==> config.mk <==
export PLATFORM = ihp-sg13g2
export DESIGN_NAME = instr_stream_encoder_flat
export DESIGN_NICKNAME = d
export VERILOG_FILES = /design/src/rtl/instr_stream_encoder_if.sv /design/src/rtl/instr_stream_encoder.sv /design/src/flat_wrapper.sv
export SDC_FILE = /design/constraint.sdc
export NUM_CORES = 1
export LEC_CHECK = 0
export ABC_AREA = 1
export ABC_CLOCK_PERIOD_IN_PS = 4100
export BUFFER_PORTS_ARGS = -buffer_cell sg13g2_buf_2
export CAP_MARGIN = 20
export CORE_UTILIZATION = 55
export CTS_BUF_LIST = sg13g2_buf_8
export CTS_CLUSTER_DIAMETER = 150
export DETAILED_ROUTE_END_ITERATION = 8
export PLACE_DENSITY = 0.86
export SLEW_MARGIN = 20
export SYNTH_ARGS = -nofsm -noshare
export SYNTH_HDL_FRONTEND = slang
export SYNTH_SLANG_ARGS = --single-unit
==> constraint.sdc <==
create_clock -name clk -period 4.1 [get_ports clk]
set_input_delay 0.205 -clock clk [delete_from_list [all_inputs] [get_ports clk]]
set_output_delay 0.205 -clock clk [all_outputs]
set_load 0.005 [all_outputs]
==> src/rtl/instr_stream_encoder_if.sv <==
// Instruction stream encoder bus.
// Carries the load-source handshake, control strobes, the instruction-memory
// write port and the status outputs. Clock and reset stay outside the bundle.
interface instr_stream_encoder_if;
  logic        in_valid;
  logic        in_ready;
  logic [4:0]  in_opcode;
  logic [2:0]  in_rd;
  logic [2:0]  in_rs;
  logic [4:0]  in_flags;
  logic [15:0] in_imm;
  logic        load;
  logic [15:0] start_addr;
  logic        finish;
  logic [15:0] mem_addr;
  logic [15:0] mem_wdata;
  logic        mem_wen;
  logic [15:0] wr_ptr;
  logic        full;
  logic        done;

  // Encoder side: consumes fields and control, drives memory port and status
  modport slave (
    input  in_valid, in_opcode, in_rd, in_rs, in_flags, in_imm,
           load, start_addr, finish,
    output in_ready, mem_addr, mem_wdata, mem_wen, wr_ptr, full, done
  );

  // Loader side: produces fields and control, observes memory port and status
  modport master (
    output in_valid, in_opcode, in_rd, in_rs, in_flags, in_imm,
           load, start_addr, finish,
    input  in_ready, mem_addr, mem_wdata, mem_wen, wr_ptr, full, done
  );
endinterface

==> src/rtl/instr_stream_encoder.sv <==
// Instruction stream encoder.
// Packs opcode/rd/rs/flags into 16-bit instruction words, appends the
// immediate for two-word opcodes, writes them sequentially into instruction
// memory and terminates the image with an STP word. All memory outputs are
// registered: a word accepted on an edge is visible on the write port during
// the following cycle, and the FSM state names what is being written then.
module instr_stream_encoder #(
  parameter logic [15:0] LAST_ADDR = 16'hFFFF
) (
  input  logic clk,
  input  logic reset,
  instr_stream_encoder_if.slave bus
);

  localparam logic [1:0] S_IDLE  = 2'd0;
  localparam logic [1:0] S_EMIT1 = 2'd1;
  localparam logic [1:0] S_EMIT2 = 2'd2;
  localparam logic [1:0] S_STOP  = 2'd3;

  localparam logic [15:0] STP_WORD = 16'hF800;

  // Two-word opcodes carry an immediate N in the following word
  function automatic logic isTwoWord(input logic [4:0] op);
    logic result;
    case (op)
      5'b00001, 5'b00011, 5'b00101, 5'b01001,
      5'b01011, 5'b01101, 5'b01111, 5'b10111: result = 1'b1;
      default:                                result = 1'b0;
    endcase
    return result;
  endfunction

  logic [1:0]  r_state;
  logic [16:0] r_wrPtr;
  logic        r_done;
  logic        r_finishPending;
  logic        r_twoWord;
  logic [15:0] r_imm;
  logic        r_memWen;
  logic [15:0] r_memAddr;
  logic [15:0] r_memWdata;

  logic [16:0] w_limit;
  logic [16:0] w_free;
  logic        w_full;
  logic        w_readyBase;
  logic        w_inReady;
  logic        w_accept;
  logic        w_finishReq;
  logic        w_stopNext;
  logic [15:0] w_word1;
  logic        w_isTwoWord;
  logic [16:0] w_ptrInc;

  // The pointer is kept one bit wider so that running past LAST_ADDR is
  // visible as "no free space" instead of silently wrapping to address 0.
  assign w_limit     = {1'b0, LAST_ADDR} + 17'd1;
  assign w_free      = (r_wrPtr > {1'b0, LAST_ADDR}) ? 17'd0 : (w_limit - r_wrPtr);
  assign w_full      = (w_free < 17'd3);
  assign w_readyBase = !w_full && !r_done && !r_finishPending && !reset;
  assign w_inReady   = ((r_state == S_IDLE) || ((r_state == S_EMIT1) && !r_twoWord))
                       && w_readyBase;
  assign w_accept    = bus.in_valid && w_inReady;
  assign w_finishReq = bus.finish && !r_done;
  assign w_stopNext  = r_finishPending || w_finishReq;
  assign w_word1     = {bus.in_opcode, bus.in_rd, bus.in_rs, bus.in_flags};
  assign w_isTwoWord = isTwoWord(bus.in_opcode);
  assign w_ptrInc    = r_wrPtr + 17'd1;

  assign bus.in_ready  = w_inReady;
  assign bus.mem_addr  = r_memAddr;
  assign bus.mem_wdata = r_memWdata;
  assign bus.mem_wen   = r_memWen;
  assign bus.wr_ptr    = r_wrPtr[15:0];
  assign bus.full      = w_full;
  assign bus.done      = r_done;

  // Sequencer: registers each memory write together with the state that
  // shows it, advances the pointer, and tracks the pending/sticky STP status.
  always_ff @(posedge clk) begin
    if (reset) begin
      r_state         <= S_IDLE;
      r_wrPtr         <= 17'd0;
      r_done          <= 1'b0;
      r_finishPending <= 1'b0;
      r_twoWord       <= 1'b0;
      r_imm           <= 16'd0;
      r_memWen        <= 1'b0;
      r_memAddr       <= 16'd0;
      r_memWdata      <= 16'd0;
    end else begin
      r_memWen <= 1'b0;
      case (r_state)
        S_IDLE: begin
          if (w_accept) begin
            r_memWen   <= 1'b1;
            r_memAddr  <= r_wrPtr[15:0];
            r_memWdata <= w_word1;
            r_wrPtr    <= w_ptrInc;
            r_twoWord  <= w_isTwoWord;
            r_imm      <= bus.in_imm;
            r_state    <= S_EMIT1;
            if (w_finishReq) r_finishPending <= 1'b1;
          end else if (w_finishReq) begin
            r_memWen        <= 1'b1;
            r_memAddr       <= r_wrPtr[15:0];
            r_memWdata      <= STP_WORD;
            r_wrPtr         <= w_ptrInc;
            r_done          <= 1'b1;
            r_finishPending <= 1'b0;
            r_state         <= S_STOP;
          end else if (bus.load) begin
            r_wrPtr <= {1'b0, bus.start_addr};
            r_done  <= 1'b0;
          end
        end
        S_EMIT1: begin
          if (r_twoWord) begin
            r_memWen   <= 1'b1;
            r_memAddr  <= r_wrPtr[15:0];
            r_memWdata <= r_imm;
            r_wrPtr    <= w_ptrInc;
            r_state    <= S_EMIT2;
            if (w_finishReq) r_finishPending <= 1'b1;
          end else if (w_accept) begin
            r_memWen   <= 1'b1;
            r_memAddr  <= r_wrPtr[15:0];
            r_memWdata <= w_word1;
            r_wrPtr    <= w_ptrInc;
            r_twoWord  <= w_isTwoWord;
            r_imm      <= bus.in_imm;
            r_state    <= S_EMIT1;
            if (w_finishReq) r_finishPending <= 1'b1;
          end else if (w_stopNext) begin
            r_memWen        <= 1'b1;
            r_memAddr       <= r_wrPtr[15:0];
            r_memWdata      <= STP_WORD;
            r_wrPtr         <= w_ptrInc;
            r_done          <= 1'b1;
            r_finishPending <= 1'b0;
            r_state         <= S_STOP;
          end else begin
            r_state <= S_IDLE;
          end
        end
        S_EMIT2: begin
          if (w_stopNext) begin
            r_memWen        <= 1'b1;
            r_memAddr       <= r_wrPtr[15:0];
            r_memWdata      <= STP_WORD;
            r_wrPtr         <= w_ptrInc;
            r_done          <= 1'b1;
            r_finishPending <= 1'b0;
            r_state         <= S_STOP;
          end else begin
            r_state <= S_IDLE;
          end
        end
        S_STOP: begin
          r_state <= S_IDLE;
        end
        default: begin
          r_state <= S_IDLE;
        end
      endcase
    end
  end

endmodule

==> src/flat_wrapper.sv <==
// flat-port wrapper written by rule: the top's interface ports become plain ports
module instr_stream_encoder_flat 
#(
  parameter logic [15:0] LAST_ADDR = 16'hFFFF
)
  (clk, reset, bus_in_valid, bus_in_opcode, bus_in_rd, bus_in_rs, bus_in_flags, bus_in_imm, bus_load, bus_start_addr, bus_finish, bus_in_ready, bus_mem_addr, bus_mem_wdata, bus_mem_wen, bus_wr_ptr, bus_full, bus_done);
  instr_stream_encoder_if bus_i ();
  input  logic clk;
  input  logic reset;
  input wire logic [$bits(bus_i.in_valid)-1:0] bus_in_valid;
  input wire logic [$bits(bus_i.in_opcode)-1:0] bus_in_opcode;
  input wire logic [$bits(bus_i.in_rd)-1:0] bus_in_rd;
  input wire logic [$bits(bus_i.in_rs)-1:0] bus_in_rs;
  input wire logic [$bits(bus_i.in_flags)-1:0] bus_in_flags;
  input wire logic [$bits(bus_i.in_imm)-1:0] bus_in_imm;
  input wire logic [$bits(bus_i.load)-1:0] bus_load;
  input wire logic [$bits(bus_i.start_addr)-1:0] bus_start_addr;
  input wire logic [$bits(bus_i.finish)-1:0] bus_finish;
  output wire logic [$bits(bus_i.in_ready)-1:0] bus_in_ready;
  output wire logic [$bits(bus_i.mem_addr)-1:0] bus_mem_addr;
  output wire logic [$bits(bus_i.mem_wdata)-1:0] bus_mem_wdata;
  output wire logic [$bits(bus_i.mem_wen)-1:0] bus_mem_wen;
  output wire logic [$bits(bus_i.wr_ptr)-1:0] bus_wr_ptr;
  output wire logic [$bits(bus_i.full)-1:0] bus_full;
  output wire logic [$bits(bus_i.done)-1:0] bus_done;
  assign bus_i.in_valid = bus_in_valid;
  assign bus_i.in_opcode = bus_in_opcode;
  assign bus_i.in_rd = bus_in_rd;
  assign bus_i.in_rs = bus_in_rs;
  assign bus_i.in_flags = bus_in_flags;
  assign bus_i.in_imm = bus_in_imm;
  assign bus_i.load = bus_load;
  assign bus_i.start_addr = bus_start_addr;
  assign bus_i.finish = bus_finish;
  assign bus_in_ready = bus_i.in_ready;
  assign bus_mem_addr = bus_i.mem_addr;
  assign bus_mem_wdata = bus_i.mem_wdata;
  assign bus_mem_wen = bus_i.mem_wen;
  assign bus_wr_ptr = bus_i.wr_ptr;
  assign bus_full = bus_i.full;
  assign bus_done = bus_i.done;
  instr_stream_encoder #(.LAST_ADDR(LAST_ADDR)) u_core (.clk(clk), .reset(reset), .bus(bus_i));
endmodule
* Word-level counts from Yosys, hierarchy flattened
Memory sizes are Yosys's and may differ from the RTL's. Cells that the tools add are included.
Cells by class: muxes and demuxes 53, equal/unequal tests 10, reductions and logical operators 22, add/subtract/negate cells 2, order comparisons 2
Operator list (count):
- $mux W16 | 12
- $mux W17 | 7
- $pmux W16 S3 | 2
- $pmux W17 S3 | 1
- $pmux W16 S2 | 1
- $mux W1 | 20
- $add A17 B1 Y17 const B | 1
- $gt A17 B16 Y1 const B | 1
- $lt A17 B2 Y1 const B | 1
- $sub A17 B17 Y17 const A | 1
- $mux W2 | 5
- $pmux W1 S3 | 3
- $pmux W2 S4 | 1
- $reduce_and A2 Y1 | 4
- $logic_and A1 B1 Y1 | 7
- $ne A2 B2 Y1 const B | 3
- $logic_not A1 Y1 | 5
- $reduce_and A5 Y1 | 1
- $eq A2 B2 Y1 const B | 2
- $ne A4 B2 Y1 const B | 1
- $ne A3 B1 Y1 const B | 1
- $ne A3 B2 Y1 const B | 1
- $reduce_bool A3 Y1 | 1
- $eq A2 B1 Y1 const B | 1
- other kinds (5) | 6
Storage, ports and cells: memories 1, word-level logic and storage cells 99, output and inout port bits 52, bits in registers 71, input port bits 53, ROM bits 32
Memory list:
- (no name shown) | words 32, width 1, read ports 1, clocked after memory_dff 0, write ports 0, RTL line instr_stream_encoder.sv:25 | case (op)

* Logic depth before layout (Yosys ltp)
Gate-level depths: netlist of run 1.
word-level depth 12, mapped depth 16, depth with buffers taken out 12

* Worst setup path before layout of run 1
No wires, ideal clock.
path kind flip-flop to flip-flop, start point register u_core.r_wrPtr[5], end point register u_core.r_memAddr[15], in the netlist u_core.bus.mem_addr[15], arrival 1.212 ns, slack 2.766 ns, stages on the path, launching flop included 15, period minus slack after synthesis 1.334 ns, library setup time 0.122 ns, data required time 3.978 ns, buffers on the path 4, cells stage by stage dfrbpq_1 -> buf_8 -> nand2_2 -> nor2_2 -> nand2_2 -> nor2_2 -> nor2b_2 -> nand3_1 -> buf_8 -> nand4_1 -> nand2_2 -> buf_8 -> buf_16 -> o21ai_1 -> a21oi_2
Between the ends: cells in the longest elaborated chain, start to end 12, elaborated cells on any way between the ends 16, those cells by class add/sub (1); order compare (2); eq/ne (1); mux (5); reduce/logical (7)
RTL lines:
- from (decl) | RTL line instr_stream_encoder.sv:34 | logic [16:0] r_wrPtr;
- from (signal assigned) | RTL line instr_stream_encoder.sv:99 | r_wrPtr <= w_ptrInc;
- from (signal assigned) | RTL line instr_stream_encoder.sv:108 | r_wrPtr <= w_ptrInc;
- from (signal assigned) | RTL line instr_stream_encoder.sv:113 | r_wrPtr <= {1'b0, bus.start_addr};
- $sub A17 B17 Y17 / $gt A17 B16 Y1 (equally long branches) | RTL line instr_stream_encoder.sv:58 | assign w_free = (r_wrPtr > {1'b0, LAST_ADDR}) ? 17'd0 : (w_limit - r_wrPtr);
- $mux W17 * | RTL line instr_stream_encoder.sv:58
- $lt A17 B2 Y1 * | RTL line instr_stream_encoder.sv:59 | assign w_full = (w_free < 17'd3);
- $logic_not A1 Y1 * | RTL line instr_stream_encoder.sv:60 | assign w_readyBase = !w_full && !r_done && !r_finishPending && !reset;
- $logic_and A1 B1 Y1 * (3 in a row) | RTL line instr_stream_encoder.sv:60
- $logic_and A1 B1 Y1 * | RTL line instr_stream_encoder.sv:62 | && w_readyBase;
- $logic_and A1 B1 Y1 * | RTL line instr_stream_encoder.sv:63 | assign w_accept = bus.in_valid && w_inReady;
- $mux W16 | RTL line instr_stream_encoder.sv:125 | end else if (w_accept) begin
- $mux W16 | RTL line instr_stream_encoder.sv:118 | if (r_twoWord) begin
- $pmux W16 S3 | RTL line instr_stream_encoder.sv:93 | case (r_state)
- to (signal assigned) | RTL line instr_stream_encoder.sv:97 | r_memAddr <= r_wrPtr[15:0];
- to (signal assigned) | RTL line instr_stream_encoder.sv:120 | r_memAddr <= r_wrPtr[15:0];
- to (signal assigned) | RTL line instr_stream_encoder.sv:127 | r_memAddr <= r_wrPtr[15:0];
- to (decl) | RTL line instr_stream_encoder.sv:40 | logic [15:0] r_memAddr;
Every way passes the cells marked *; elsewhere a longest branch is shown, timed or not. A chain may end at the register's enable or synchronous reset.

* Final worst setup path of run 1
start point register u_core.r_state[1], end point register u_core.r_memWdata[9], in the netlist u_core.bus.mem_wdata[9]
Between the ends: cells in the longest elaborated chain, start to end 8, elaborated cells on any way between the ends 14, those cells by class eq/ne (3); mux (4); reduce/logical (7)
RTL lines:
- from (decl) | RTL line instr_stream_encoder.sv:33 | logic [1:0] r_state;
- from (signal assigned) | RTL line instr_stream_encoder.sv:82 | r_state <= S_IDLE;
- from (signal assigned) | RTL line instr_stream_encoder.sv:102 | r_state <= S_EMIT1;
- from (signal assigned) | RTL line instr_stream_encoder.sv:111 | r_state <= S_STOP;
- $eq A2 B1 Y1 | RTL line instr_stream_encoder.sv:61, instr_stream_encoder.sv:93
- $logic_and A1 B1 Y1 | RTL line instr_stream_encoder.sv:61 | assign w_inReady = ((r_state == S_IDLE) || ((r_state == S_EMIT1) && !r_twoWord))
- $logic_or A1 B1 Y1 | RTL line instr_stream_encoder.sv:61
- $logic_and A1 B1 Y1 | RTL line instr_stream_encoder.sv:62
- $logic_and A1 B1 Y1 | RTL line instr_stream_encoder.sv:63
- $mux W16 | RTL line instr_stream_encoder.sv:125
- $mux W16 | RTL line instr_stream_encoder.sv:118
- $pmux W16 S3 | RTL line instr_stream_encoder.sv:93
- to (signal assigned) | RTL line instr_stream_encoder.sv:98 | r_memWdata <= w_word1;
- to (signal assigned) | RTL line instr_stream_encoder.sv:121 | r_memWdata <= r_imm;
- to (signal assigned) | RTL line instr_stream_encoder.sv:128 | r_memWdata <= w_word1;
- to (decl) | RTL line instr_stream_encoder.sv:41 | logic [15:0] r_memWdata;
Parallel ways exist; a longest one is shown, timed or not.

==> results.md, run 1 <==
- Clock Root Buffer: buf_8
- Crit path from: u_core.r_state[1]
- Crit path DAT: 2060 ps
- Failing checks: max-fanout violations
- Slew @ Worst Pin: 337 ps
- Setup tns final: 0 ps
- Reg2reg start: u_core.r_state[1]
- Critical path's top delay family: simple AND/OR/NAND/NOR gates
- Sw Share: 0.329
- Max Freq: between 0.5 and 0.6 GHz
- Internal: between 1.5 and 2 mW
- Seq/Total Area, Yosys: 0.432
- Rows: 31
- Largest net degree at the start of global routing: 17
- Clk sinks: 71
- Worst skew pair latency: roughly 230 ps
- Cts repair resizes: 0
- Flops & latches, synth: 71
- Clock slew seen by the registers of the worst setup and hold paths: 30 ps
- Crit start category: register
- Starting Density: 0.570
- Vias in the first global route: 4200
- Most frequent CP cell: inv_1
- Hold Crit Class: in -> reg
- Fin crit share: 0.479
- Rel. slew slack: 0.866
- Initial antenna violation count: 0
- Final-layout fill cell count: 719
- Die area: 0.0243 mm²
- Comb power frac: 0.335
- Max cap viols: 0
- WS Path Type: reg -> reg
- Critical Path RT: 4200 ps
- Max incr delay on CP: 290 ps
- Outcome: complete, but fails checks
- Layout area overhead: 17.6%
- Unrepaired setup endpoints after global routing: false
- Worst Skew: 6.21 ps
- First-pass GRT wire length: between 20000 and 30000 µm
- Yosys synthesis warning count: 1
- Vias per cell: 5.60
- Cells after Synth: 561
- Leakage power: 343 nW
- Drt drc: 0
- Post-synth top area share: 0.432
- DRT iter0 DRCs: 394
- Final setup violation count: 0
- Clock share of power: 0.182
- Top post-synthesis cells by area: dfrbpq_1 (43%), o21ai_1 (8.6%), a21oi_1 (7.7%), nand2_1 (5.2%), inv_1 (4.5%)
- Share of cells above drive strength 1: 0.234
- Post-synth top area cell: dfrbpq_1
- Hold Startpoint: bus_in_imm[2]
- Hold WS: 181 ps
- CP max stage cell: nand4_1
- Cell Area, Synth: roughly 0.0080 mm²
- Fin. Hold Viols: 0
- Tmin final: 1960 ps
- P_sw: 0.913 mW
- Syn Area/Cell: 14.3 µm²
- Post-DRT Antenna Nets: 0
- # port buffers: 104
- CP Cell Sequence: inv_1 -> nor2_2 -> nor2_2 -> inv_1 -> nor2_1 -> inv_1 -> nand4_1 -> nand2_2 -> buf_1 -> buf_1 -> nand2_2 -> a21oi_1
- Sequential Power Share: 0.483
- Gpl congestion: 0.527
- HPWL Detailed: approximately 14000 µm
- CTS tree: built
- GR Overflow Total: 0
- Tap cells: 0
- DRT Pass-1 Iters: 4
- Die W: 156 µm
- Wirelength per Cell: around 23 µm
- Die height: around 160 µm
- Hold buffer count at cts: 0
- Synth cell types: 31
- Max-fanout violation count: 1
- CP endpoint kind: register
- Cts bufs inserted: 17
- Final Util: 0.670
- Final wirelength: 17100 µm
- VDD IR max: 0.00332 V
- Gr usage total: 0.0987
- Crit-path max FO: 8
- Clock tree buffer depth: 2
- Buf/Inv on CP: 5
- H-tree levels: 4
- PwrDens: 293 mW/mm²
- Vias: about 4200
- Setup Buffers After CTS: 0
- N_diodes: 0
- Core region area: between 0.01 and 0.015 mm²
- Fin. max-slew vios: 0
- Final Net Count: 789
- Boundary Pins: 105
==> routing by layer <==
metal / routed length [µm] / vias to the layer above / track usage
Metal2: 9130 / 1817 / 0.268
Metal5: 7 / - / 0
Metal3: 6970 / 174 / 0.140
Metal4: 984 / 3 / 0.00188
Metal1: - / 2168 / -
==> placed cells by master, fill, tap and decap left out, types with 10 or more instances in the layout <==
| cell | netlist | routed |
|---|---|---|
| dfrbpq_1 | 71 | 71 |
| buf_2 | 6 | 104 |
| buf_1 | 29 | 37 |
| nand2_1 | 58 | 58 |
| a21oi_2 | 12 | 12 |
| nand3_1 | 20 | 20 |
| tiehi | 1 | 71 |
| a22oi_1 | 13 | 13 |
| a21oi_1 | 68 | 68 |
| nor2_1 | 32 | 32 |
| inv_1 | 67 | 76 |
| nor2_2 | 11 | 11 |
| nand2_2 | 23 | 23 |
| buf_8 | 12 | 17 |
| o21ai_1 | 76 | 76 |
| nor2b_1 | 10 | 10 |
==> final cells by class <==
| type | instances | area [µm²] | share of cell area |
|---|---|---|---|
| Multi-Input combinational cell | 363 | 3410 | 0.360 |
| Clock inverter | 9 | 49.0 | 0.00518 |
| Tie cell | 71 | 515 | 0.0545 |
| Timing Repair Buffer | 141 | 1210 | 0.128 |
| Inverter | 71 | 394 | 0.0416 |
| Sequential cell | 71 | 3480 | 0.368 |
| Clock buffer | 17 | 401 | 0.0424 |
==> state kept, by name, indices dropped and copies added, names as in the netlist <==
signal,count
u_core.bus.done,1
u_core.bus.mem_addr,16
u_core.bus.mem_wdata,16
u_core.bus.mem_wen,1
u_core.r_finishPending,1
u_core.r_imm,16
u_core.r_state,2
u_core.r_twoWord,1
u_core.r_wrPtr,17
==> metrics by stage <==
stage	instance area [µm²]	total power, mW	setup slack (ps)	cells
3_3_place_gp	9010	2.23	2290	717
2_1_floorplan	8550	2.15	2770	631
3_5_place_dp	9010	2.27	2150	717
5_1_grt	9460	2.95	1920	743
6_report	9460	2.78	2140	743
4_1_cts	9460	2.78	2130	743
==> worst reg2reg max path, stage delays in order, from the launching register on <==
cell and delay (ps):
dfrbpq_1 230, inv_1 60, nor2_2 160, nor2_2 70, inv_1 80, nor2_1 50, inv_1 50, nand4_1 290
nand2_2 190, buf_1 250, buf_1 250, nand2_2 80, a21oi_1 70
==> cells in the mapped netlist, drive strengths merged <==
cell type	n
and2	1
nor3	6
nand3	20
inv	71
nand4	1
o21ai	76
a22oi	13
a21o	5
nor2	43
nand2b	8
nor4	1
xor2	1
dfrbpq	71
nand3b	2
tiehi	1
a221oi	6
a21oi	80
nand2	81
xnor2	8
buf	55
nor2b	11
==> cells by family (layout without fill, tap and decap cells) <==
logic type / Yosys count / after routing / synth area share
other cells: 1 / 71 / 0.000902
xor+xnor: 9 / 9 / 0.0162
buf+inv: 126 / 238 / 0.143
compound gates: 180 / 180 / 0.220
simple gates: 174 / 174 / 0.187
flops: 71 / 71 / 0.432
==> power by group through the flow <==
stage / combinational, mW / clock (mW) / sequential, mW
after floorplan: 0.850 / 0 / 1.30
after global placement: 0.896 / 0 / 1.33
after detailed placement: 0.921 / 0 / 1.35
after CTS: 0.926 / 0.514 / 1.34
after global routing: 1.04 / 0.543 / 1.36
final: 0.929 / 0.505 / 1.34
==> worst paths after layout <==
path | to | slack [ps] | cells after the start
max | u_core.bus.mem_wdata[9] | 2140 | 12
min | u_core.r_imm[2] | 180 | 3
max reg2reg | u_core.bus.mem_wdata[9] | 2140 | 12
min reg2reg | u_core.bus.mem_addr[1] | 290 | 2
Note: power is estimated with default switching activity, not from simulation.
==> inputs of run 2 (changes only) <==
ABC_CLOCK_PERIOD_IN_PS = 2000   (was 4100)
clock period = 2 ns   (was 4.1 ns; I/O delays follow)
==> run 2 against run 1 <==
  * The run still ends with max-fanout violations unresolved
  * Core utilization is 0.36 points higher
  * Global-route usage is 0.59 points lower
  * Non-clock buffer count is 5 higher
  * Critical path depth stayed put
  * Combinational power is 110% higher
==> results.md, run 2 (synthesis gave the netlist of run 1 again) <==
- N_diodes: 0 (unchanged)
- Metal4 wire len: 553 µm (-44%)
- Unrepaired setup endpoints after global routing: false
- VDD IR max: 0.00842 V (+150%)
- Final setup violation count: 0 (unchanged)
- Max Freq: 0.547 GHz (+7.4%)
- Boundary Pins: 105 (unchanged)
- Gr usage total: 0.0928 (-0.00592)
- Clk sinks: 71 (unchanged)
- Reg2reg setup slack: 170 ps (-1960 ps)
- Crit start category: register
- Drt drc: 0 (unchanged)
- Setup Buffers After CTS: 0 (unchanged)
- Max reg flops: 17 (unchanged)
- Layout area overhead: 18.2%
- WS Path Type: reg -> reg
- Hold WS: 81.1 ps (-100 ps)
- Core region area: 0.0141 mm² (unchanged)
- Hold path cells: 3 (unchanged)
- Worst skew pair latency: 230 ps (about the same)
- Tap cells: 0 (unchanged)
- Setup tns final: 0 ps (unchanged)
- Fin area: 0.00951 mm² (+0.54%)
- Hold Crit Class: in -> reg
- Post-DRT Antenna Nets: 0 (unchanged)
- Register bank with the most flops: u_core.r_wrPtr
- Commonest cells after routing, fill and taps aside: buf_2 (108), inv_1 (76), o21ai_1 (76), dfrbpq_1 (71), tiehi (71)
- Wirelength per Cell: 22.3 µm (-3.1%)
- Fin. Hold Viols: 0 (unchanged)
- Final wirelength: 16700 µm (-2.4%)
- Fin crit share: 0.915 (+0.435)
- Cts repair resizes: 0 (unchanged)
- Vias: 4162 (unchanged)
- Fin. max-slew vios: 0 (unchanged)
- Vias per cell: 5.56 (-0.67%)
- Slew @ Worst Pin: 364 ps (+27.5 ps)
- Max cap viols: 0 (unchanged)
- HPWL Detailed: 13400 µm (-2.8%)
- Crit-path max FO: 8 (unchanged)
- Hold Startpoint: bus_in_imm[11]
- Top sig layer: Metal5
- Rel. slew slack: 0.855 (-0.0110)
- Share of cells above drive strength 1: 0.239 (+0.00512)
- H-tree levels: 4 (unchanged)
- Die W: 156 µm (unchanged)
- PwrDens: 600 mW/mm² (+100%)
- Reg2Reg Capture Point: u_core.bus.mem_addr[3]
- Hold buffer count at cts: 0 (unchanged)
- DRT Pass-1 Iters: 4 (unchanged)
- CTS tree: built
- First-pass GRT wire length: 25900 µm (-4.4%)
- Clock Root Buffer: buf_8
- GR Overflow Total: 0 (unchanged)
- Tmin final: 1830 ps (-136 ps)
- Final Net Count: 794 (+0.63%)
- Gpl congestion: 0.529 (+0.49%)
- Largest net degree at the start of global routing: 17 (unchanged)
- Clock tree buffer depth: 2 (unchanged)
- DRT iter0 DRCs: 294 (-25%)
- Outcome: complete, but fails checks
- Failing checks: max-fanout violations
- Reg2reg start: u_core.r_wrPtr[5]
- Max-fanout violation count: 1 (unchanged)
- Crit path from: u_core.r_wrPtr[5]
- Final-layout fill cell count: 725 (+0.83%)
- Area after DPL: 0.00906 mm² (+0.54%)
- Clock slew seen by the registers of the worst setup and hold paths: 30 ps (about the same)
- Rows: 31 (unchanged)
- Routed Metal2 length: 8840 µm (-3.2%)
- # port buffers: 104 (unchanged)
- Starting Density: 0.570 (unchanged)
- Metal3 WL post-DR: 7270 µm (+4.3%)
- Leading cell type in the layout, fill and taps excluded: buf_2
- Min-Delay Endpoint: u_core.r_imm[11]
- CP endpoint kind: register
- Vias in the first global route: 4145 (-1.3%)
- Cts bufs inserted: 17 (unchanged)
- Critical Path RT: 2100 ps (-2100 ps)
- Crit path DAT: 1930 ps (-130 ps)
- Reg2Reg Depth: 12 (unchanged)
- Die area: 0.0243 mm² (unchanged)
- Leakage power: 341 nW (-0.49%)
- Initial antenna violation count: 0 (unchanged)
- Die height: 156 µm (unchanged)
- Worst Skew: 5.78 ps (-0.429 ps)
## run 2: cell count changes in the layout (fill, tap and decap cells not counted)
cell   change
buf_2      +4
buf_4      +1
## run 2: area by class of cell
class | count | area [µm²] | share of cell area
Clock buffer | 17 | 401 | 0.0422
Clock inverter | 9 | 49.0 | 0.00515
Inverter | 71 | 394 | 0.0414
Multi-Input combinational cell | 363 | 3410 | 0.359
Sequential cell | 71 | 3480 | 0.366
Tie cell | 71 | 515 | 0.0542
Timing Repair Buffer | 146 | 1260 | 0.133
## run 2: how the worst max path moves through the flow
stage,endpoint,slack [ps],cells after the start
after CTS,u_core.bus.mem_wdata[6],140,12
after global placement,u_core.bus.mem_wdata[10],320,12
after floorplan,u_core.bus.mem_addr[15],670,14
after detailed placement,u_core.bus.mem_wdata[6],150,12
final,u_core.bus.mem_addr[3],170,12
after global routing,u_core.bus.mem_addr[3],40,12
## run 2: power by group
group | total, mW | switching [mW] | internal, mW
combinational | 1.93 | 1.20 | 0.732
clock | 1.03 | 0.400 | 0.631
sequential | 2.74 | 0.257 | 2.49
## run 2: critical path, cell delays in order (launching register included)
cell and delay [ps]:
dfrbpq_1 280, nand2_2 90, nor2_2 90, nand2_2 70
nor2_2 70, nor2b_2 40, nand3_1 90, nand4_1 280
nand2_2 130, buf_1 230, buf_1 170, o21ai_1 80
a21oi_1 80
## run 2: through the flow
step / util / instances / setup WS, ps / power [mW]
after floorplan: - / 631 / 666 / 4.40
after global placement: 0.642 / 722 / 322 / 4.59
after detailed placement: 0.642 / 722 / 151 / 4.67
after CTS: 0.673 / 748 / 136 / 5.72
after global routing: 0.674 / 748 / 38.7 / 6.05
final: 0.674 / 748 / 171 / 5.71
## run 2: per-layer routing
metal / track usage / vias up
Metal3: 0.147 / 115
Metal4: 0.00113 / 2
Metal1: - / 2179
Metal2: 0.233 / 1866
Metal5: 0 / -
